This design was run with a modified .lib file in place of the original IHP SG13G2 PDK's. Gate delays, capacitances and power were changed (see the excerpt below), so these are not the results of the original IHP SG13G2. The PDK's .lef, .gds and wire RC files are unchanged.

--- config.mk ---
export PLATFORM = ihp-sg13g2
export DESIGN_NAME = rlink_cext_port
export DESIGN_NICKNAME = d
export VERILOG_FILES = /design/src/rtl/rlink_cext_port_pkg.sv /design/src/rtl/rlink_cext_port_fifo.sv /design/src/rtl/rlink_cext_port.sv
export SDC_FILE = /design/constraint.sdc
export NUM_CORES = 1
export LEC_CHECK = 0
export BUFFER_PORTS_ARGS = -buffer_cell sg13g2_buf_4
export CAP_MARGIN = 20
export CORE_MARGIN = 35
export CORE_UTILIZATION = 37
export DETAILED_ROUTE_END_ITERATION = 7
export LIB_FILES = /design/modified/sg13g2_stdcell_typ_1p20V_25C.lib
export SYNTH_ARGS = -nofsm -noshare
export SYNTH_HDL_FRONTEND = slang
export SYNTH_HIERARCHICAL = 1
export SYNTH_SLANG_ARGS = --single-unit
--- constraint.sdc ---
create_clock -name clk -period 2.25 [get_ports clk]
set_input_delay 0.3375 -clock clk [delete_from_list [all_inputs] [get_ports clk]]
set_output_delay 0.3375 -clock clk [all_outputs]
set_load 0.02 [all_outputs]
--- src/rtl/rlink_cext_port_pkg.sv ---
// Shared types and constants for the rlink channel endpoint.
package rlink_cext_port_pkg;

    typedef enum logic [0:0] {
        S_IDLE,
        S_GAP
    } tx_state_e;

    localparam int unsigned CNT_WIDTH = 16;

endpackage

--- src/rtl/rlink_cext_port_fifo.sv ---
// Synchronous byte FIFO with 2**AWIDTH entries; head is the oldest byte.
module rlink_cext_port_fifo #(
    parameter int unsigned AWIDTH = 4
) (
    input  logic       clk,
    input  logic       reset,
    input  logic       push,
    input  logic [7:0] push_data,
    input  logic       pop,
    output logic [7:0] head,
    output logic       full,
    output logic       empty
);

    localparam int unsigned DEPTH = 1 << AWIDTH;
    localparam logic [AWIDTH:0] PTR_ONE = 1;

    logic [7:0]      mem [DEPTH];
    logic [AWIDTH:0] wr_ptr_q;
    logic [AWIDTH:0] rd_ptr_q;
    logic            do_push;
    logic            do_pop;

    // Extra pointer bit separates full from empty when the indices match.
    assign full  = (wr_ptr_q[AWIDTH] != rd_ptr_q[AWIDTH]) &&
                   (wr_ptr_q[AWIDTH-1:0] == rd_ptr_q[AWIDTH-1:0]);
    assign empty = (wr_ptr_q == rd_ptr_q);

    assign do_push = push && !full;
    assign do_pop  = pop && !empty;

    always_ff @(posedge clk) begin
        if (reset) begin
            wr_ptr_q <= '0;
            rd_ptr_q <= '0;
        end else begin
            if (do_push) wr_ptr_q <= wr_ptr_q + PTR_ONE;
            if (do_pop)  rd_ptr_q <= rd_ptr_q + PTR_ONE;
        end
    end

    always_ff @(posedge clk) begin
        if (do_push) mem[wr_ptr_q[AWIDTH-1:0]] <= push_data;
    end

    assign head = mem[rd_ptr_q[AWIDTH-1:0]];

endmodule

--- src/rtl/rlink_cext_port.sv ---
// Device-side rlink channel endpoint: rx/tx byte buffering with throttled tx strobes.
module rlink_cext_port
    import rlink_cext_port_pkg::*;
#(
    parameter int unsigned AWIDTH = 4,
    parameter int unsigned TXGAP  = 0
) (
    input  logic                 clk,
    input  logic                 reset,
    input  logic [31:0]          rx_data,
    input  logic                 rx_val,
    output logic                 rx_hold,
    output logic [7:0]           tx_data,
    output logic                 tx_ena,
    output logic [7:0]           rxd_data,
    output logic                 rxd_val,
    input  logic                 rxd_hold,
    input  logic [7:0]           txs_data,
    input  logic                 txs_ena,
    output logic                 txs_busy,
    output logic [CNT_WIDTH-1:0] rx_count,
    output logic [CNT_WIDTH-1:0] tx_count
);

    localparam int unsigned GW = (TXGAP > 1) ? $clog2(TXGAP) : 1;
    localparam logic [GW-1:0] GAP_LOAD = GW'((TXGAP > 0) ? TXGAP - 1 : 0);
    localparam logic [CNT_WIDTH-1:0] CNT_ONE = 1;

    logic                 rx_full, rx_empty, rx_push;
    logic [7:0]           rx_head;
    logic                 tx_full, tx_empty, tx_pop;
    logic [7:0]           tx_head;
    tx_state_e            state_q, state_d;
    logic [GW-1:0]        gap_q, gap_d;
    logic                 tx_ena_q;
    logic [7:0]           tx_data_q;
    logic [CNT_WIDTH-1:0] rx_count_q, tx_count_q;
    logic                 unused_rx_bits;

    assign unused_rx_bits = ^rx_data[31:8];

    assign rx_hold  = rx_full | reset;
    assign rx_push  = rx_val & ~rx_hold;
    assign rxd_val  = ~rx_empty;
    assign rxd_data = rx_empty ? 8'h00 : rx_head;
    assign txs_busy = tx_full;

    rlink_cext_port_fifo #(
        .AWIDTH (AWIDTH)
    ) u_rx_fifo (
        .clk       (clk),
        .reset     (reset),
        .push      (rx_push),
        .push_data (rx_data[7:0]),
        .pop       (~rxd_hold),
        .head      (rx_head),
        .full      (rx_full),
        .empty     (rx_empty)
    );

    rlink_cext_port_fifo #(
        .AWIDTH (AWIDTH)
    ) u_tx_fifo (
        .clk       (clk),
        .reset     (reset),
        .push      (txs_ena),
        .push_data (txs_data),
        .pop       (tx_pop),
        .head      (tx_head),
        .full      (tx_full),
        .empty     (tx_empty)
    );

    always_comb begin
        state_d = state_q;
        gap_d   = gap_q;
        tx_pop  = 1'b0;
        unique case (state_q)
            S_IDLE: begin
                if (!tx_empty) begin
                    tx_pop = 1'b1;
                    if (TXGAP > 0) begin
                        state_d = S_GAP;
                        gap_d   = GAP_LOAD;
                    end
                end
            end
            S_GAP: begin
                if (gap_q == '0) state_d = S_IDLE;
                else             gap_d   = gap_q - 1'b1;
            end
        endcase
    end

    always_ff @(posedge clk) begin
        if (reset) begin
            state_q    <= S_IDLE;
            gap_q      <= '0;
            tx_ena_q   <= 1'b0;
            tx_data_q  <= '0;
            rx_count_q <= '0;
            tx_count_q <= '0;
        end else begin
            state_q  <= state_d;
            gap_q    <= gap_d;
            tx_ena_q <= tx_pop;
            if (tx_pop) begin
                tx_data_q  <= tx_head;
                tx_count_q <= tx_count_q + CNT_ONE;
            end
            if (rx_push) rx_count_q <= rx_count_q + CNT_ONE;
        end
    end

    assign tx_ena   = tx_ena_q;
    assign tx_data  = tx_data_q;
    assign rx_count = rx_count_q;
    assign tx_count = tx_count_q;

endmodule

--- ihp-sg13g2_excerpts/config.mk ---
# Some lines of ihp-sg13g2/config.mk
# The design's config.mk overrides what is set with ?=.
export DONT_USE_CELLS += \
sg13g2_lgcp_1 \
sg13g2_sighold \
sg13g2_slgcp_1 \
sg13g2_dfrbp_2
export MIN_ROUTING_LAYER    ?= Metal2
export MAX_ROUTING_LAYER    ?= Metal5
--- ihp-sg13g2_excerpts/tech.lef ---
# Some lines of ihp-sg13g2/lef/sg13g2_tech.lef
LAYER Metal2
  TYPE ROUTING ;
  DIRECTION VERTICAL ;
  PITCH 0.48 ;
  WIDTH 0.20 ;
END Metal2
LAYER Metal3
  TYPE ROUTING ;
  DIRECTION HORIZONTAL ;
  PITCH 0.42 ;
  WIDTH 0.20 ;
END Metal3
LAYER Metal4
  TYPE ROUTING ;
  DIRECTION VERTICAL ;
  PITCH 0.48 ;
  WIDTH 0.20 ;
END Metal4
LAYER Metal5
  TYPE ROUTING ;
  DIRECTION HORIZONTAL ;
  PITCH 0.42 ;
  WIDTH 0.20 ;
END Metal5
# Some lines of ihp-sg13g2/lef/sg13g2_stdcell.lef
SITE CoreSite
  CLASS CORE ;
  SIZE 0.48 BY 3.78 ;
END CoreSite
--- ihp-sg13g2_excerpts/setRC.tcl ---
# Some lines of ihp-sg13g2/setRC.tcl
# kohm/um and pF/um, for estimates until the routed wires are extracted.
set_layer_rc -layer Metal2 -resistance 2.53519E-03 -capacitance 1.69121E-04
set_layer_rc -layer Metal3 -resistance 1.54329E-03 -capacitance 1.82832E-04
set_layer_rc -layer Metal4 -resistance 6.31424E-04 -capacitance 1.66454E-04
set_layer_rc -layer Metal5 -resistance 6.84051E-04 -capacitance 8.57431E-05
set_wire_rc -signal -resistance 2.07259E-03 -capacitance 1.73072E-04
set_wire_rc -clock -resistance 2.48603E-03 -capacitance 1.44812E-04
--- ihp-sg13g2_excerpts/modified/cells.lib ---
/* modified .lib (not the original values) */
/* An excerpt, not the whole library; the values are the modified ones that the flow read. It holds,
   for a selection of cell families, the type with the most total area after synthesis of run 1.
   Some cells of the worst setup path after layout of run 1 are included. Delay tables are given for
   some arcs of that path, cut to the rows and columns near its slews and loads. Of an arc's
   conditions, only those that set its delay on the path are kept. The other tables are samples, cut
   to their first index points. Other cells, attributes and tables are omitted. */
/* /design/modified/sg13g2_stdcell_typ_1p20V_25C.lib (modified) */
library (sg13g2_stdcell_typ_1p20V_25C) {
  delay_model : table_lookup;
  capacitive_load_unit (1,pf);
  leakage_power_unit : "1pW";
  time_unit : "1ns";
  voltage_unit : "1V";
  input_threshold_pct_fall : 50;
  input_threshold_pct_rise : 50;
  nom_voltage : 1.2;
  output_threshold_pct_fall : 50;
  output_threshold_pct_rise : 50;
  slew_lower_threshold_pct_fall : 20;
  slew_lower_threshold_pct_rise : 20;
  slew_upper_threshold_pct_fall : 80;
  slew_upper_threshold_pct_rise : 80;
  power_lut_template (POWER_7x7ds1) {
    variable_1 : input_transition_time;
    variable_2 : total_output_net_capacitance;
  }
  lu_table_template (TIMING_DELAY_7x7ds1) {
    variable_1 : input_net_transition;
    variable_2 : total_output_net_capacitance;
  }
  power_lut_template (passive_POWER_7x1ds1) {
    variable_1 : input_transition_time;
  }
  cell (sg13g2_a22oi_1) {
    area : 10.8486;
    cell_leakage_power : 181.913;
    pin (Y) {
      direction : "output";
      function : "!((A1*A2)+(B1*B2))";
      max_capacitance : 0.3;
      timing () {
        related_pin : "A1";
        timing_sense : negative_unate;
        timing_type : combinational;
        cell_rise (TIMING_DELAY_7x7ds1) {
          index_1 ("0.0186, 0.0966");
          index_2 ("0.001, 0.0234, 0.039");
          values ( \
            "0.0454233, 0.155862, 0.231622", \
            "0.0689035, 0.183839, 0.259913" \
          );
        }
      }
    }
    pin (A1) {
      direction : "input";
      capacitance : 0.00279325;
      rise_capacitance : 0.00277251;
      fall_capacitance : 0.00281399;
    }
    pin (A2) {
      direction : "input";
      capacitance : 0.00278612;
      rise_capacitance : 0.00283235;
      fall_capacitance : 0.0027399;
    }
    pin (B1) {
      direction : "input";
      capacitance : 0.00273408;
      rise_capacitance : 0.00285754;
      fall_capacitance : 0.00261063;
    }
    pin (B2) {
      direction : "input";
      capacitance : 0.00271385;
      rise_capacitance : 0.00277091;
      fall_capacitance : 0.0026568;
    }
  }
  cell (sg13g2_and4_1) {
    area : 14.5152;
    cell_leakage_power : 199.001;
    pin (X) {
      direction : "output";
      function : "(A*B*C*D)";
      max_capacitance : 0.3;
      timing () {
        related_pin : "A";
        timing_sense : positive_unate;
        timing_type : combinational;
        cell_rise (TIMING_DELAY_7x7ds1) {
          index_1 ("0.0186, 0.0966");
          index_2 ("0.001, 0.0234, 0.039");
          values ( \
            "0.0637185, 0.110124, 0.135642", \
            "0.0805616, 0.127351, 0.152824" \
          );
        }
      }
    }
    pin (A) {
      direction : "input";
      capacitance : 0.00244086;
      rise_capacitance : 0.00242709;
      fall_capacitance : 0.00245463;
    }
    pin (B) {
      direction : "input";
      capacitance : 0.00257066;
      rise_capacitance : 0.00260617;
      fall_capacitance : 0.00253515;
    }
    pin (C) {
      direction : "input";
      capacitance : 0.00256593;
      rise_capacitance : 0.00261102;
      fall_capacitance : 0.00252083;
    }
    pin (D) {
      direction : "input";
      capacitance : 0.00257412;
      rise_capacitance : 0.00262894;
      fall_capacitance : 0.0025193;
    }
  }
  cell (sg13g2_buf_1) {
    area : 7.2576;
    cell_leakage_power : 124.658;
    pin (X) {
      direction : "output";
      function : "A";
      max_capacitance : 0.3;
      timing () {
        related_pin : "A";
        timing_sense : positive_unate;
        timing_type : combinational;
        cell_rise (TIMING_DELAY_7x7ds1) {
          index_1 ("0.0186, 0.0966, 0.174");
          index_2 ("0.001, 0.0234, 0.039");
          values ( \
            "0.0377727, 0.0876394, 0.120757", \
            "0.0630605, 0.113413, 0.146585", \
            "0.0788789, 0.129792, 0.162901" \
          );
        }
      }
      internal_power () {
        related_pin : "A";
        rise_power (POWER_7x7ds1) {
          index_1 ("0.0186, 0.0966");
          index_2 ("0.001, 0.0234");
          values ( \
            "0.00308579, 0.00330719", \
            "0.00293925, 0.00312072" \
          );
        }
      }
    }
    pin (A) {
      direction : "input";
      capacitance : 0.00196915;
      rise_capacitance : 0.00199468;
      fall_capacitance : 0.00194362;
    }
  }
  cell (sg13g2_dfrbpq_1) {
    area : 48.9888;
    cell_leakage_power : 643.25;
    pin (Q) {
      direction : "output";
      function : "IQ";
      max_capacitance : 0.3;
      timing () {
        related_pin : "CLK";
        timing_sense : non_unate;
        timing_type : rising_edge;
        cell_rise (TIMING_DELAY_7x7ds1) {
          index_1 ("0.0186, 0.0966");
          index_2 ("0.001, 0.0234");
          values ( \
            "0.106292, 0.150658", \
            "0.13184, 0.176597" \
          );
        }
      }
    }
    pin (CLK) {
      direction : "input";
      capacitance : 0.00282507;
      rise_capacitance : 0.00302874;
      fall_capacitance : 0.00258746;
      internal_power () {
        rise_power (passive_POWER_7x1ds1) {
          index_1 ("0.0186, 0.0966");
          values ( \
            "0.00629668, 0.00607648" \
          );
        }
      }
    }
    pin (D) {
      direction : "input";
      capacitance : 0.00144801;
      rise_capacitance : 0.00143772;
      fall_capacitance : 0.00145831;
    }
    pin (RESET_B) {
      direction : "input";
      capacitance : 0.00518839;
      rise_capacitance : 0.00519852;
      fall_capacitance : 0.00517995;
    }
    ff (IQ,IQN) {
      clear : "RESET_B'";
      clocked_on : "CLK";
      next_state : "D";
    }
  }
  cell (sg13g2_inv_1) {
    area : 5.4432;
    cell_leakage_power : 82.5342;
    pin (Y) {
      direction : "output";
      function : "!(A)";
      max_capacitance : 0.3;
      timing () {
        related_pin : "A";
        timing_sense : negative_unate;
        timing_type : combinational;
        cell_rise (TIMING_DELAY_7x7ds1) {
          index_1 ("0.0186, 0.0966, 0.174");
          index_2 ("0.001, 0.0234, 0.039");
          values ( \
            "0.0164518, 0.0679175, 0.10251", \
            "0.0318667, 0.101903, 0.137874", \
            "0.0395674, 0.128824, 0.16899" \
          );
        }
      }
    }
    pin (A) {
      direction : "input";
      capacitance : 0.00223661;
      rise_capacitance : 0.00227698;
      fall_capacitance : 0.00219625;
    }
  }
  cell (sg13g2_mux2_1) {
    area : 18.144;
    cell_leakage_power : 236.485;
    pin (X) {
      direction : "output";
      function : "(!S*A0)+(S*A1)";
      max_capacitance : 0.3;
      timing () {
        related_pin : "S";
        timing_sense : negative_unate;
        timing_type : combinational;
        when : "(A0 * !A1)";
        cell_rise (TIMING_DELAY_7x7ds1) {
          index_1 ("0.174, 0.3294");
          index_2 ("0.001, 0.0234");
          values ( \
            "0.145833, 0.205448", \
            "0.171112, 0.230783" \
          );
        }
      }
      internal_power () {
        related_pin : "S";
        rise_power (POWER_7x7ds1) {
          index_1 ("0.0186, 0.0966, 0.174");
          index_2 ("0.001, 0.0234");
          values ( \
            "0.00580913, 0.00605272", \
            "0.00575068, 0.00598191", \
            "0.00573071, 0.00591663" \
          );
        }
      }
    }
    pin (A0) {
      direction : "input";
      capacitance : 0.00191858;
      rise_capacitance : 0.00194788;
      fall_capacitance : 0.00188928;
    }
    pin (A1) {
      direction : "input";
      capacitance : 0.00199038;
      rise_capacitance : 0.00201956;
      fall_capacitance : 0.0019612;
    }
    pin (S) {
      direction : "input";
      capacitance : 0.00348471;
      rise_capacitance : 0.00351665;
      fall_capacitance : 0.00345278;
    }
  }
  cell (sg13g2_nand2_1) {
    area : 7.2576;
    cell_leakage_power : 110.494;
    pin (Y) {
      direction : "output";
      function : "!(A*B)";
      max_capacitance : 0.3;
    }
    pin (A) {
      direction : "input";
      capacitance : 0.00256848;
      rise_capacitance : 0.0026056;
      fall_capacitance : 0.00253136;
    }
    pin (B) {
      direction : "input";
      capacitance : 0.00265053;
      rise_capacitance : 0.00275547;
      fall_capacitance : 0.00254558;
    }
  }
  cell (sg13g2_nand2b_1) {
    area : 9.072;
    pin (Y) {
      direction : "output";
      function : "!(!A_N*B)";
      max_capacitance : 0.3;
      timing () {
        related_pin : "A_N";
        timing_sense : positive_unate;
        timing_type : combinational;
        cell_fall (TIMING_DELAY_7x7ds1) {
          index_1 ("0.0186, 0.0966");
          index_2 ("0.001, 0.0234, 0.039");
          values ( \
            "0.0526263, 0.133296, 0.187123", \
            "0.0796808, 0.160849, 0.214805" \
          );
        }
      }
    }
    pin (A_N) {
      direction : "input";
      capacitance : 0.00199554;
      rise_capacitance : 0.00202217;
      fall_capacitance : 0.00196891;
    }
    pin (B) {
      direction : "input";
      capacitance : 0.00269258;
      rise_capacitance : 0.0027979;
      fall_capacitance : 0.00258727;
    }
  }
  cell (sg13g2_nor2_1) {
    area : 7.2576;
    cell_leakage_power : 112.776;
    pin (Y) {
      direction : "output";
      function : "!(A+B)";
      max_capacitance : 0.3;
    }
    pin (A) {
      direction : "input";
      capacitance : 0.00246295;
      rise_capacitance : 0.00243987;
      fall_capacitance : 0.00248604;
    }
    pin (B) {
      direction : "input";
      capacitance : 0.00236444;
      rise_capacitance : 0.00242414;
      fall_capacitance : 0.00230473;
    }
  }
  cell (sg13g2_nor3_1) {
    area : 9.072;
    pin (Y) {
      direction : "output";
      function : "!(A+B+C)";
      max_capacitance : 0.3;
      timing () {
        related_pin : "C";
        timing_sense : negative_unate;
        timing_type : combinational;
        cell_rise (TIMING_DELAY_7x7ds1) {
          index_1 ("0.174, 0.3294, 0.6408");
          index_2 ("0.001, 0.0234, 0.039");
          values ( \
            "0.0713343, 0.233579, 0.334838", \
            "0.0883782, 0.277841, 0.382365", \
            "0.112985, 0.3502, 0.469011" \
          );
        }
      }
    }
    pin (A) {
      direction : "input";
      capacitance : 0.00243889;
      rise_capacitance : 0.00240581;
      fall_capacitance : 0.00247197;
    }
    pin (B) {
      direction : "input";
      capacitance : 0.00244803;
      rise_capacitance : 0.00244025;
      fall_capacitance : 0.00245582;
    }
    pin (C) {
      direction : "input";
      capacitance : 0.002348;
      rise_capacitance : 0.00241071;
      fall_capacitance : 0.00228529;
    }
  }
  cell (sg13g2_o21ai_1) {
    area : 9.072;
    cell_leakage_power : 220.354;
    pin (Y) {
      direction : "output";
      function : "!((A1+A2)*B1)";
      max_capacitance : 0.3;
      timing () {
        related_pin : "B1";
        timing_sense : negative_unate;
        timing_type : combinational;
        when : "(!A1 * A2)";
        cell_fall (TIMING_DELAY_7x7ds1) {
          index_1 ("0.0966, 0.174");
          index_2 ("0.0234, 0.039, 0.0648, 0.108");
          values ( \
            "0.141818, 0.197917, 0.289345, 0.442296", \
            "0.170846, 0.23075, 0.323729, 0.476648" \
          );
        }
      }
    }
    pin (A1) {
      direction : "input";
      capacitance : 0.00306811;
      rise_capacitance : 0.0031524;
      fall_capacitance : 0.00298382;
    }
    pin (A2) {
      direction : "input";
      capacitance : 0.00303995;
      rise_capacitance : 0.00321006;
      fall_capacitance : 0.00286983;
    }
    pin (B1) {
      direction : "input";
      capacitance : 0.00292076;
      rise_capacitance : 0.00300265;
      fall_capacitance : 0.00283887;
    }
  }
  cell (sg13g2_or3_1) {
    area : 12.7008;
    cell_leakage_power : 169.473;
    pin (X) {
      direction : "output";
      function : "(A+B+C)";
      max_capacitance : 0.3;
      timing () {
        related_pin : "A";
        timing_sense : positive_unate;
        timing_type : combinational;
        cell_rise (TIMING_DELAY_7x7ds1) {
          index_1 ("0.0186, 0.0966, 0.174");
          index_2 ("0.001, 0.0234");
          values ( \
            "0.0477717, 0.0978258", \
            "0.0780271, 0.128373", \
            "0.0985969, 0.149751" \
          );
        }
      }
    }
    pin (A) {
      direction : "input";
      capacitance : 0.00236075;
      rise_capacitance : 0.00237038;
      fall_capacitance : 0.00235113;
    }
    pin (B) {
      direction : "input";
      capacitance : 0.00230014;
      rise_capacitance : 0.00233359;
      fall_capacitance : 0.0022667;
    }
    pin (C) {
      direction : "input";
      capacitance : 0.0021868;
      rise_capacitance : 0.00227444;
      fall_capacitance : 0.00209917;
    }
  }
  cell (sg13g2_tiehi) {
    area : 7.2576;
    cell_leakage_power : 62.1307;
    pin (L_HI) {
      direction : "output";
      function : "1";
    }
  }
  cell (sg13g2_xnor2_1) {
    area : 14.5152;
    cell_leakage_power : 323.313;
    pin (Y) {
      direction : "output";
      function : "!(A^B)";
      max_capacitance : 0.3;
      timing () {
        related_pin : "A";
        timing_sense : non_unate;
        timing_type : combinational;
        cell_rise (TIMING_DELAY_7x7ds1) {
          index_1 ("0.0186, 0.0966, 0.174");
          index_2 ("0.0234, 0.039");
          values ( \
            "0.167773, 0.248712", \
            "0.196725, 0.277991", \
            "0.22173, 0.303699" \
          );
        }
      }
    }
    pin (A) {
      direction : "input";
      capacitance : 0.00567801;
      rise_capacitance : 0.00571153;
      fall_capacitance : 0.00564449;
    }
    pin (B) {
      direction : "input";
      capacitance : 0.00513919;
      rise_capacitance : 0.00516071;
      fall_capacitance : 0.00511768;
    }
  }
}
(results with the modified .lib)
== Word-level counts from Yosys, hierarchy flattened ==
Memory sizes are Yosys's and may differ from the RTL's. A register that Yosys moved wholly into a read port is not among the register bits.
Index checks and enable logic that the tools add are counted.
Word-level totals
  register bits after elaboration: 55
  memory bits (writable): 256
  output and inout port bits: 52
  word-level logic and storage cells: 52
  memories kept: 2
Cells by class
  $add $sub $neg: 7
  equality and inequality tests: 6
  mux-type cells: 11
  bitwise gates (word level): 6
  reductions and logical operators: 11
Memories
  u_rx_fifo.mem: words 16, bits a word 8, read ports 1, clocked after memory_dff 1, wr ports 1, line rlink_cext_port_fifo.sv:18  | logic [7:0] mem [DEPTH];
  u_tx_fifo.mem: words 16, bits a word 8, read ports 1, clocked after memory_dff 1, wr ports 1, line rlink_cext_port_fifo.sv:18
Operator list (count)
  16-bit by 1-bit adder with 16-bit output, second input constant: 2
  5-bit by 1-bit adder with 5-bit output, second input constant: 4
  5-bit == test: 2
  4-bit == test: 2
  1-bit two-way mux: 8
  4-bit two-way mux: 2
  8-bit two-way mux: 1
  1-bit logical AND: 6
  1-bit logical NOT: 4
  1-bit inverter: 4
  1-bit != test: 2
  2-bit OR reduction: 1
  1-bit bitwise AND: 1
  1-bit bitwise OR: 1
  1-bit subtractor, second input constant: 1

== Logic depth before layout (Yosys ltp) ==
Gate-level depths: netlist of run 1.
  depth in word-level cells: 8
  mapped depth: 15
  gate-level depth less buffers: 9

== Modules after synthesis ==
Netlist of run 1, hierarchy kept.
Modules (own cells, without submodules)
  rlink_cext_port_fifo (u_rx_fifo): times used 1, cells each 494, area an instance 12529.6 um^2, sequential area each 6956.4 um^2
  rlink_cext_port_fifo (u_tx_fifo): times used 1, cells each 494, area an instance 12527.8 um^2, sequential area each 6956.4 um^2
  rlink_cext_port: times used 1, cells each 221, area an instance 3741.3 um^2, sequential area each 2008.5 um^2

== Worst setup path before layout of run 1 ==
Ideal clock, no wire load.
  path kind: reg-to-reg
  from: register u_rx_fifo.rd_ptr_q[1]
  to: memory u_rx_fifo.mem[15][0]
  library setup time: 0.082 ns
  arrival time: 1.119 ns
  data required time: 2.168 ns
  setup slack: 1.049 ns
  cell stages (with the launch flop): 16
  path buffers: 6
  clock period less this slack: 1.201 ns
  path through: dfrbpq_1 buf_16 xnor2_1 nand4_1 buf_4 buf_16 nor2_1 nand2b_1 nor2_1 buf_1 nand3_1 buf_1 nor2_1 o21ai_1 buf_2 mux2_1
On the way
  word-level cells in the longest chain between the ends: 8
  elaborated cells on any way between the ends: 9
  classes of those cells: eq/ne: 1; mux: 2; bitwise: 3; reduce/logical: 3
Ends and longest elaborated chain
  from (decl): line rlink_cext_port_fifo.sv:20  | logic [AWIDTH:0] rd_ptr_q;
  from (signal assigned): line rlink_cext_port_fifo.sv:38  | if (do_pop) rd_ptr_q <= rd_ptr_q + PTR_ONE;
  4-bit == test: line rlink_cext_port_fifo.sv:26  | (wr_ptr_q[AWIDTH-1:0] == rd_ptr_q[AWIDTH-1:0]);
  1-bit logical AND: line rlink_cext_port_fifo.sv:25  | assign full = (wr_ptr_q[AWIDTH] != rd_ptr_q[AWIDTH]) &&
  named net rx_full: line rlink_cext_port.sv:29  | logic rx_full, rx_empty, rx_push;
  1-bit bitwise OR: line rlink_cext_port.sv:42  | assign rx_hold = rx_full | reset;
  1-bit inverter: line rlink_cext_port.sv:43  | assign rx_push = rx_val & ~rx_hold;
  1-bit bitwise AND: line rlink_cext_port.sv:43
  named net rx_push: line rlink_cext_port.sv:29
  1-bit logical AND: line rlink_cext_port_fifo.sv:29  | assign do_push = push && !full;
  1-bit two-way mux: line rlink_cext_port_fifo.sv:43  | if (do_push) mem[wr_ptr_q[AWIDTH-1:0]] <= push_data;
  1-bit two-way mux (implied by the code): line rlink_cext_port_fifo.sv:43
  to (decl): line rlink_cext_port_fifo.sv:18
The timed path passes the listed nets, and every way through them passes these cells.

== Worst setup path after layout of run 1 ==
  from: register u_rx_fifo.wr_ptr_q[4]
  to: memory u_rx_fifo.mem[3][2]
On the way
  word-level cells in the longest chain between the ends: 8
  elaborated cells on any way between the ends: 9
  classes of those cells: eq/ne: 1; mux: 2; bitwise: 3; reduce/logical: 3
Ends and longest elaborated chain
  from (decl): line rlink_cext_port_fifo.sv:19  | logic [AWIDTH:0] wr_ptr_q;
  from (signal assigned): line rlink_cext_port_fifo.sv:37  | if (do_push) wr_ptr_q <= wr_ptr_q + PTR_ONE;
  1-bit != test: line rlink_cext_port_fifo.sv:25
  1-bit logical AND: line rlink_cext_port_fifo.sv:25
  named net rx_full: line rlink_cext_port.sv:29
  1-bit bitwise OR: line rlink_cext_port.sv:42
  1-bit inverter: line rlink_cext_port.sv:43
  1-bit bitwise AND: line rlink_cext_port.sv:43
  named net rx_push: line rlink_cext_port.sv:29
  1-bit logical AND: line rlink_cext_port_fifo.sv:29
  1-bit two-way mux: line rlink_cext_port_fifo.sv:43
  1-bit two-way mux (implied by the code): line rlink_cext_port_fifo.sv:43
The timed path passes the listed nets, and every way through them passes these cells.

== Use of the excerpt's cells after synthesis of run 1 ==
Instances and area
  dfrbpq_1: count 325, area 15921.4 um^2
  mux2_1: count 280, area 5080.3 um^2
  buf_1: count 72, area 522.5 um^2
  nor2_1: count 66, area 479.0 um^2
  o21ai_1: count 48, area 435.5 um^2
  nand2_1: count 48, area 348.4 um^2
  a22oi_1: count 32, area 347.2 um^2
  xnor2_1: count 21, area 304.8 um^2
  nor3_1: count 15, area 136.1 um^2
  or3_1: count 8, area 101.6 um^2
  inv_1: count 17, area 92.5 um^2
  and4_1: count 6, area 87.1 um^2
  nand2b_1: count 7, area 63.5 um^2
  tiehi: count 3, area 21.8 um^2
  other types (19): count 261, area 4857.1 um^2
  all cells: count 1209, area 28798.8 um^2

== Slew, load and delay along the final worst setup path of run 1 ==
Loads are pin plus wire capacitance. Wire resistance can move a delay away from a plain table lookup.
Launch
  path kind: reg-to-reg
  clock arrival at the launching flip-flop: 0.1909 ns
Arcs
  dfrbpq_1: pins CLK->Q, transitions rise->rise, wire delay to the input 0.0000 ns, slew at the input 0.0178 ns, load 0.0208 pF, arc delay 0.1452 ns
  xnor2_1: pins A->Y, transitions rise->rise, wire delay to the input 0.0003 ns, slew at the input 0.0625 ns, load 0.0294 pF, arc delay 0.2148 ns
  nor2_1: pins A->Y, transitions rise->fall, wire delay to the input 0.0002 ns, slew at the input 0.2367 ns, load 0.0228 pF, arc delay 0.1307 ns
  nand2b_1: pins A_N->Y, transitions fall->fall, wire delay to the input 0.0006 ns, slew at the input 0.0941 ns, load 0.0069 pF, arc delay 0.1003 ns
  nor2_1: pins B->Y, transitions fall->rise, wire delay to the input 0.0000 ns, slew at the input 0.0456 ns, load 0.0484 pF, arc delay 0.2390 ns
  nand3_1: pins C->Y, transitions rise->fall, wire delay to the input 0.0017 ns, slew at the input 0.3000 ns, load 0.0214 pF, arc delay 0.2283 ns
  nor3_1: pins C->Y, transitions fall->rise, wire delay to the input 0.0003 ns, slew at the input 0.1841 ns, load 0.0062 pF, arc delay 0.1107 ns
  o21ai_1: pins B1->Y, transitions rise->fall, wire delay to the input 0.0001 ns, slew at the input 0.0997 ns, load 0.0637 pF, arc delay 0.2861 ns
  mux2_1: pins S->X, transitions fall->rise, wire delay to the input 0.0007 ns, slew at the input 0.3230 ns, load 0.0028 pF, arc delay 0.1749 ns
End of the path
  arrival time: 1.8249 ns
  data required time: 2.3617 ns
  setup slack: 0.5369 ns

(results with the modified .lib)
==> results of run 1 <==
[area by class of cell]
cell class | count | share of cell area, %
clock buffers | 57 | 7.630
clock inverters | 1 | 0.03213
inverters | 17 | 0.2731
multi-input cells | 734 | 33.11
flip-flops and latches | 325 | 46.98
tie cells | 325 | 6.960
repair buffers | 162 | 5.012
[cells in the mapped netlist (21+ instances only)]
master    count
mux4_1       64
dfrbpq_1    325
nand4_1      21
nor2_1       66
a21oi_1      31
o21ai_1      48
xnor2_1      21
buf_4        35
mux2_1      280
nor2b_1      34
nand2_1      48
a22oi_1      32
buf_1        72
[tightest hold or removal path, delay by kind of cell, from the launching register on]
kind | cells | cell delay, ps
DFF | 1 | 110
AOI/OAI and AO/OA | 1 | 40
and+or+nand+nor | 1 | 30
[sequential cells by signal (all words and copies together), names as in the netlist, named ones only]
name	count
tx_count	16
rx_count	16
tx_ena	1
u_tx_fifo/mem	128
tx_data	8
u_tx_fifo/rd_ptr_q	5
u_tx_fifo/wr_ptr_q	5
u_rx_fifo/wr_ptr_q	5
u_rx_fifo/mem	128
u_rx_fifo/rd_ptr_q	5
[worst paths after layout]
check / to / slack (ps) / depth (start not counted)
worst max-delay path: u_rx_fifo/mem[3][2] / 540 / 8
worst min register to register: tx_data[0] / 210 / 2
worst max register to register: u_rx_fifo/mem[3][2] / 540 / 8
worst min-delay path: tx_data[0] / 210 / 2
[layer usage]
layer	track usage [%]	wire, microns	up-vias
Metal1	-	-	5138
Metal4	0.04470	365	0
Metal3	8.011	20340	79
Metal5	0	0	-
Metal2	12.77	27190	4375
[where the power goes]
part	internal, mW	switching (mW)
registers	4.84	0.196
logic	0.926	1.09
clock network	1.99	1.69
total	7.76	2.98
[through the flow]
stage | cell area (sq um) | utilization (%) | hold slack [ps] | instances | setup slack, ps
after floorplan | 31140 | - | 212.5 | 1531 | 1049
after global placement | 31290 | 40.66 | 207.1 | 1563 | 586.4
after detailed placement | 31290 | 40.66 | 207.8 | 1563 | 549.4
after CTS | 33890 | 44.04 | 215.6 | 1621 | 550.7
after global routing | 33890 | 44.04 | 227.5 | 1621 | 364.6
final | 33890 | 44.04 | 209.4 | 1621 | 536.9
[kinds of logic (layout without fill, tap and decap cells)]
kind of cell | Yosys count | count (layout) | share of synthesized area (%)
buffers and inverters | 147 | 237 | 5.683
DFF | 325 | 325 | 55.28
muxes | 344 | 344 | 26.11
xor gates and xnor gates | 26 | 26 | 1.310
other | 3 | 325 | 0.07560
and+or+nand+nor | 252 | 252 | 7.800
AOI/OAI and AO/OA | 112 | 112 | 3.738
==> results.yml, run 1 <==
clock_tree:
  path_clk_slew_ps: 20
  clock_sinks: 325
  cts_setup_buffers: 0
  cts-root-buf: "buf_16"
  clock_latency_ps: 190
  clock_path_buffers: 3
  cts_tree: "built"
  cts_hold_buf: 0
  htreeDepth: 3
  cts_made_buffers: 50
  cts_resized: 0
power:
  power_density_mw_per_mm2: 316.9
  p_leak_nw: 3167
  vdd_ir_drop_max_mv: 6.227
  p_total_mw: 10.74
cells_and_area:
  multi_input_area_sq_mm: 0.01122
  drive_gt1_share_pct: 8.205
  final_nets: 1660
  seq_area_sq_mm: 0.01592
  layout_common_cells: "dfrbpq_1 (325), tiehi (325), mux2_1 (280), buf_1 (90), buf_4 (72)"
  area_growth_pct: 17.67
  fill_cells: 4322
  n_antenna_cell: 0
grt:
  grt_pass1_wl_microns: 74200
  grt_usage_pct: 5.092
  grt_pass1_vias: 10534
  grt_start_max_net_pins: 9
  antenna_found_initial: 0
  grt_remaining_overflow: 0
floorplan:
  fp.coreArea_sq_mm: 0.07695
  rows: 73
  initial_utilization_pct: 37.42
  io_pins: 97
  design.die.area_sq_mm: 0.1218
  die_height_microns: 349.0
  nWellTaps: 0
  die_w_microns: 349.0
timing:
  min_period_ps: 1713
  max_freq_mhz: 583.7
  drv_fanout: 0
  rsz0062_at_grt: "false"
  setup_viol_count_final: 0
  finalClockSkew_ps: 5.288
  relSlewSlack_pct: 75.83
  tightest_slew_ps: 606.0
  maxSlewViolCount: 0
  fin_tns_setup_ps: 0
  hold_violations: 0
  fin_crit_sh_pct: 76.14
routing:
  vias: 9592
  drtIter0Drc: 363
  first_pass_iters: 4
  avgViaCountPerCell: 5.917
  wl_per_cell_microns: 29.55
  drc_errors: 0
  ant_nets: 0
  finalWirelength_microns: 47900
min_path:
  holdCritStartpoint: "tx_data[0]"
  hold_path.class: "reg2reg"
synthesis:
  syn_area_per_cell_sq_um: 23.82
  synth_area_leaders: "dfrbpq_1 (55%), mux2_1 (18%), mux4_1 (8.5%)"
  syn-cell-area_sq_mm: 0.02880
  ys.flop_type: "dfrbpq_1"
  ys_warn_count: 5
  ys_types: 33
  synthCells: 1209
  seq_area_frac_synth_pct: 55.28
  synth_top_area_cell: "dfrbpq_1"
  ys_ff_latch: 325
  synth_top_area_share_pct: 55.28
critical_path:
  arrival_ps: 1820
  cp.buffers_inverters: 0
  start_kind: "register"
  r2r_start: "u_rx_fifo/wr_ptr_q[4]"
  crit_chain: "xnor2_1 > nor2_1 > nand2b_1 > nor2_1 > nand3_1 > nor3_1 > o21ai_1 > mux2_1"
  path_class: "reg2reg"
  crit_path_frequent_cell: "nor2_1"
  worstPathMaxFanout: 8
  slowest_delay_ps: 290
  end_kind: "register"
  crit_start: "u_rx_fifo/wr_ptr_q[4]"
  required_ps: 2360
  cp_slowest_cell: "o21ai_1"
  cp_top_family: "simple AND/OR/NAND/NOR gates"
job:
  drv_cap: 0
placement:
  dp_hpwl_microns: 35310
  gp_congestion: 0.4852
  portBuffers: 72
run_status:
  run_status: "complete, no violations"
Power figures use the tool's default switching activity.
==> run 2, diff against run 1 <==
==> constraint.sdc (replaced) <==
create_clock -name clk -period 1.7 [get_ports clk]
set_input_delay 0.255 -clock clk [delete_from_list [all_inputs] [get_ports clk]]
set_output_delay 0.255 -clock clk [all_outputs]
set_load 0.02 [all_outputs]
(results with the modified .lib)
==> run 2 against run 1 <==
Register-to-register slack worse by 210 ps. Sequential share of layout area decreased by 0.27 points. Critical path depth is the same. Global-route usage down 0.099 points. Highest routed layer unchanged. Core utilization grew 0.26 points. First-iteration DRC count grew 10%. Design area up 0.58%. Combinational power increased by 34%. Clock power is 32% higher. Cell count is 1.7% higher. Worst hold slack better by 3.8 ps. Wire length fell by 2.5%.
==> results.yml, run 2 (synthesis gave the netlist of run 1 again) <==
critical_path:
  worstPathMaxFanout: 8
  arrival_ps: 1250
  crit_path_frequent_cell: "buf_1"
  cp_slowest_cell: "nor2_1"
  crit_chain: "xnor2_1 > nand4_1 > buf_1 > buf_1 > nor2_1 > buf_1 > nor2b_1 > buf_4"
  start_kind: "register"
  cp.buffers_inverters: 4
  slowest_delay_ps: 180
  cp_top_family: "buffers and inverters"
  required_ps: 1440
  path_class: "reg2out"
  end_kind: "output pin"
routing:
  first_pass_iters: 5
  ant_nets: 0
  drtIter0Drc: 401
  wl_per_cell_microns: 28.33
  finalWirelength_microns: 46690
  vias: 9586
  avgViaCountPerCell: 5.817
  drc_errors: 0
grt:
  grt_start_max_net_pins: 9
  grt_pass1_wl_microns: 73070
  grt_remaining_overflow: 0
  grt_pass1_vias: 10502
  antenna_found_initial: 0
  grt_usage_pct: 4.993
timing:
  fin_crit_sh_pct: 88.43
  hold_violations: 0
  maxSlewViolCount: 0
  relSlewSlack_pct: 78.89
  finalClockSkew_ps: 4.036
  fin_tns_setup_ps: 0
  setup_viol_count_final: 0
  drv_fanout: 0
  min_period_ps: 1503
  holdWs_ps: 213.2
  tightest_slew_ps: 529.2
  rsz0062_at_grt: "false"
  max_freq_mhz: 665.2
  finalWorstSetupSlack_ps: 196.7
clock_tree:
  clock_path_buffers: 3
  clock_sinks: 325
  cts_resized: 0
  cts_setup_buffers: 0
  cts_tree: "built"
  path_clk_slew_ps: 20
  cts_hold_buf: 0
  clock_latency_ps: 190
  htreeDepth: 3
  cts_made_buffers: 50
  cts-root-buf: "buf_16"
floorplan:
  die_height_microns: 349.0
  nWellTaps: 0
  io_pins: 97
  die_w_microns: 349.0
  fp.coreArea_sq_mm: 0.07695
  rows: 73
  initial_utilization_pct: 37.42
  design.die.area_sq_mm: 0.1218
cells_and_area:
  seq_area_sq_mm: 0.01592
  fin_cells: 1648
  fin_util_pct: 44.29
  n_antenna_cell: 0
  final_nets: 1687
  fill_cells: 4335
  layout_common_cells: "dfrbpq_1 (325), tiehi (325), mux2_1 (280), buf_1 (116), buf_4 (72)"
  area_growth_pct: 18.35
  finalInstanceArea_sq_mm: 0.03409
  drive_gt1_share_pct: 8.131
  multi_input_area_sq_mm: 0.01122
placement:
  dp_slack_ps: 305.8
  portBuffers: 72
  post_dp_cell_area_sq_mm: 0.03149
  dp_cells: 1590
  gp_congestion: 0.4833
  dp_hpwl_microns: 36110
run_status:
  run_status: "complete, no violations"
power:
  vdd_ir_drop_max_mv: 12.79
  p_leak_nw: 3149
  power_density_mw_per_mm2: 417.5
  p_total_mw: 14.23
min_path:
  hold_path.class: "reg2reg"
job:
  drv_cap: 0
==> run 2: changes by cell type in the layout (fill, tap and decap cells not counted), sizes merged <==
cell  change
buf      +27
==> run 2: final timing paths <==
kind	depth (start not counted)	slack, ps	startpoint	end
worst min-delay path	2	210	tx_data[2]	tx_data[2]
worst max register to register	7	330	u_rx_fifo/rd_ptr_q[1]	u_rx_fifo/wr_ptr_q[4]
worst max-delay path	8	200	u_rx_fifo/rd_ptr_q[1]	rxd_data[2]
worst min register to register	2	210	tx_data[2]	tx_data[2]
==> run 2: metal layers <==
metal | vias up | GRT usage, % | routed length, microns
Metal2 | 4273 | 12.54 | 26090
Metal3 | 102 | 7.873 | 19960
Metal5 | - | 0 | 0
Metal4 | 0 | 0.006877 | 647
Metal1 | 5211 | - | -
==> run 2: cell type report <==
type / count / share of cell area, %
tie: 325 / 6.920
clock inverter: 1 / 0.03194
sequential: 325 / 46.71
clock buffer: 57 / 7.585
timing repair buffer: 189 / 5.563
inverter: 17 / 0.2715
multi-input combinational: 734 / 32.92
==> run 2: power breakdown <==
part	internal (mW)	switching (mW)	total [mW]
Sequential	6.41	0.242	6.65
Clock	2.64	2.23	4.87
Combinational	1.23	1.47	2.71
==> run 2: tightest hold or removal path, stage by stage (launching register included) <==
cell and delay [ps]:
dfrbpq_1 120, nand2_1 30, a21oi_1 40
==> run 3, diff against run 2 <==
==> constraint.sdc (replaced) <==
create_clock -name clk -period 1.3 [get_ports clk]
set_input_delay 0.195 -clock clk [delete_from_list [all_inputs] [get_ports clk]]
set_output_delay 0.195 -clock clk [all_outputs]
set_load 0.02 [all_outputs]
(results with the modified .lib)
==> run 3 against run 2 <==
Die area unchanged. Power increased by 32%. Non-clock buffer count increased by 23. Sequential power increased by 31%. Combinational power increased by 34%. Largest cell class unchanged.
==> results.yml, run 3 (synthesis gave the netlist of run 1 again) <==
run_status:
  run_status: "complete, no violations"
floorplan:
  die_height_microns: 349.0
  io_pins: 97
  fp.coreArea_sq_mm: 0.07695
  rows: 73
  nWellTaps: 0
  initial_utilization_pct: 37.42
  die_w_microns: 349.0
  design.die.area_sq_mm: 0.1218
timing:
  hold_violations: 0
  min_period_ps: 1218
  relSlewSlack_pct: 89.12
  max_freq_mhz: 821.0
  drv_fanout: 0
  finalClockSkew_ps: 6.573
  fin_crit_sh_pct: 93.69
  finalWorstSetupSlack_ps: 81.99
  maxSlewViolCount: 0
  tightest_slew_ps: 272.9
  setup_viol_count_final: 0
cells_and_area:
  mostFrequentLayoutCell: "tiehi"
  area_growth_pct: 19.40
  drive_gt1_share_pct: 10.29
  fin_util_pct: 44.69
  n_antenna_cell: 0
  fill_cells: 4333
  layout_common_cells: "tiehi (325), dfrbpq_1 (323), mux2_1 (280), buf_1 (110), buf_4 (79)"
  final_nets: 1710
critical_path:
  rr_endpoint: "u_tx_fifo/mem[4][0]"
  rrSetupSlack_ps: 80
  r2r_start: "u_tx_fifo/rd_ptr_q[1]"
  start_kind: "register"
  end_kind: "register"
  r2r.worst_path.cells: 7
  required_ps: 1410
  worstPathMaxFanout: 8
  path_class: "reg2reg"
  arrival_ps: 1330
placement:
  gp_congestion: 0.4880
  portBuffers: 72
  dp_slack_ps: 76.56
  dp_hpwl_microns: 35880
min_path:
  holdCritStartpoint: "rx_data[1]"
  holdPathStages: 2
  hold_path.class: "in2reg"
  whs_endpoint: "u_rx_fifo/mem[11][1]"
power:
  power_density_mw_per_mm2: 544.3
  p_leak_nw: 3145
  vdd_ir_drop_max_mv: 13.45
  p_total_mw: 18.72
routing:
  drc_errors: 0
  avgViaCountPerCell: 5.818
  vias: 9722
  first_pass_iters: 4
  finalWirelength_microns: 46510
  drtIter0Drc: 364
  wl_per_cell_microns: 27.83
  ant_nets: 0
clock_tree:
  htreeDepth: 3
  clock_path_buffers: 3
  clock_sinks: 325
  clock_latency_ps: 190
  cts_hold_buf: 0
  cts_tree: "built"
  cts-root-buf: "buf_16"
  cts_made_buffers: 50
  path_clk_slew_ps: 20
grt:
  grt_pass1_vias: 10488
  grt_start_max_net_pins: 9
  grt_pass1_wl_microns: 73090
  grt_remaining_overflow: 0
  grt_usage_pct: 4.975
  antenna_found_initial: 0
job:
  drv_cap: 0
==> run 3: report_power, final <==
part / internal (mW) / total [mW] / switching [mW]
Clock: 3.45 / 6.38 / 2.92
Combinational: 1.66 / 3.62 / 1.96
Sequential: 8.38 / 8.72 / 0.340
==> run 3: per-stage QoR <==
step                      TNS, ps  cells  hold slack, ps  cell area [sq um]
after global placement          0   1607           204.3              31650
after CTS                       0   1665           105.2              34270
after detailed placement        0   1607           206.3              31650
after global routing      -0.8669   1671           110.6              34390
after floorplan                 0   1531           212.5              31140
final                           0   1671           154.6              34390
==> run 3: repair_timing <==
action | 4_1_cts | 5_1_grt
setup endpoints to repair | 9 | 44
resized for setup | 9 | 16
setup buffers | 0 | 6
pin swaps | 0 | 4
==> run 3: worst max path at each step <==
| stage | cells past startpoint | startpoint | to |
|---|---|---|---|
| after floorplan | 15 | u_rx_fifo/rd_ptr_q[1] | u_rx_fifo/mem[15][0] |
| after global placement | 7 | u_tx_fifo/rd_ptr_q[1] | u_tx_fifo/mem[4][7] |
| after detailed placement | 7 | u_tx_fifo/rd_ptr_q[1] | u_tx_fifo/mem[0][0] |
| after CTS | 7 | register | rxd_data[3] |
| after global routing | 7 | u_rx_fifo/wr_ptr_q[2] | rxd_data[3] |
| final | 7 | u_tx_fifo/rd_ptr_q[1] | u_tx_fifo/mem[4][0] |
==> run 3: layout make-up <==
cell class / count / area, sq um / share of cell area (%)
tie: 325 / 2359 / 6.859
inverter: 17 / 92.53 / 0.2691
timing repair buffer: 212 / 2168 / 6.305
multi-input combinational: 734 / 11250 / 32.71
clock buffer: 57 / 2586 / 7.519
sequential: 325 / 15930 / 46.31
clock inverter: 1 / 10.89 / 0.03166
==> run 3: routing by layer <==
metal   wire (microns)  GRT usage [%]
Metal5               0              0
Metal4             765        0.02063
Metal3           19750          7.807
Metal2           26000          12.53
==> run 3: critical path: stages, from the launching register on <==
cell and delay (ps):
dfrbpq_1 170, xnor2_1 110, nand4_1 170, buf_1 130, buf_1 110, o21ai_1 100, buf_1 170, mux2_1 180
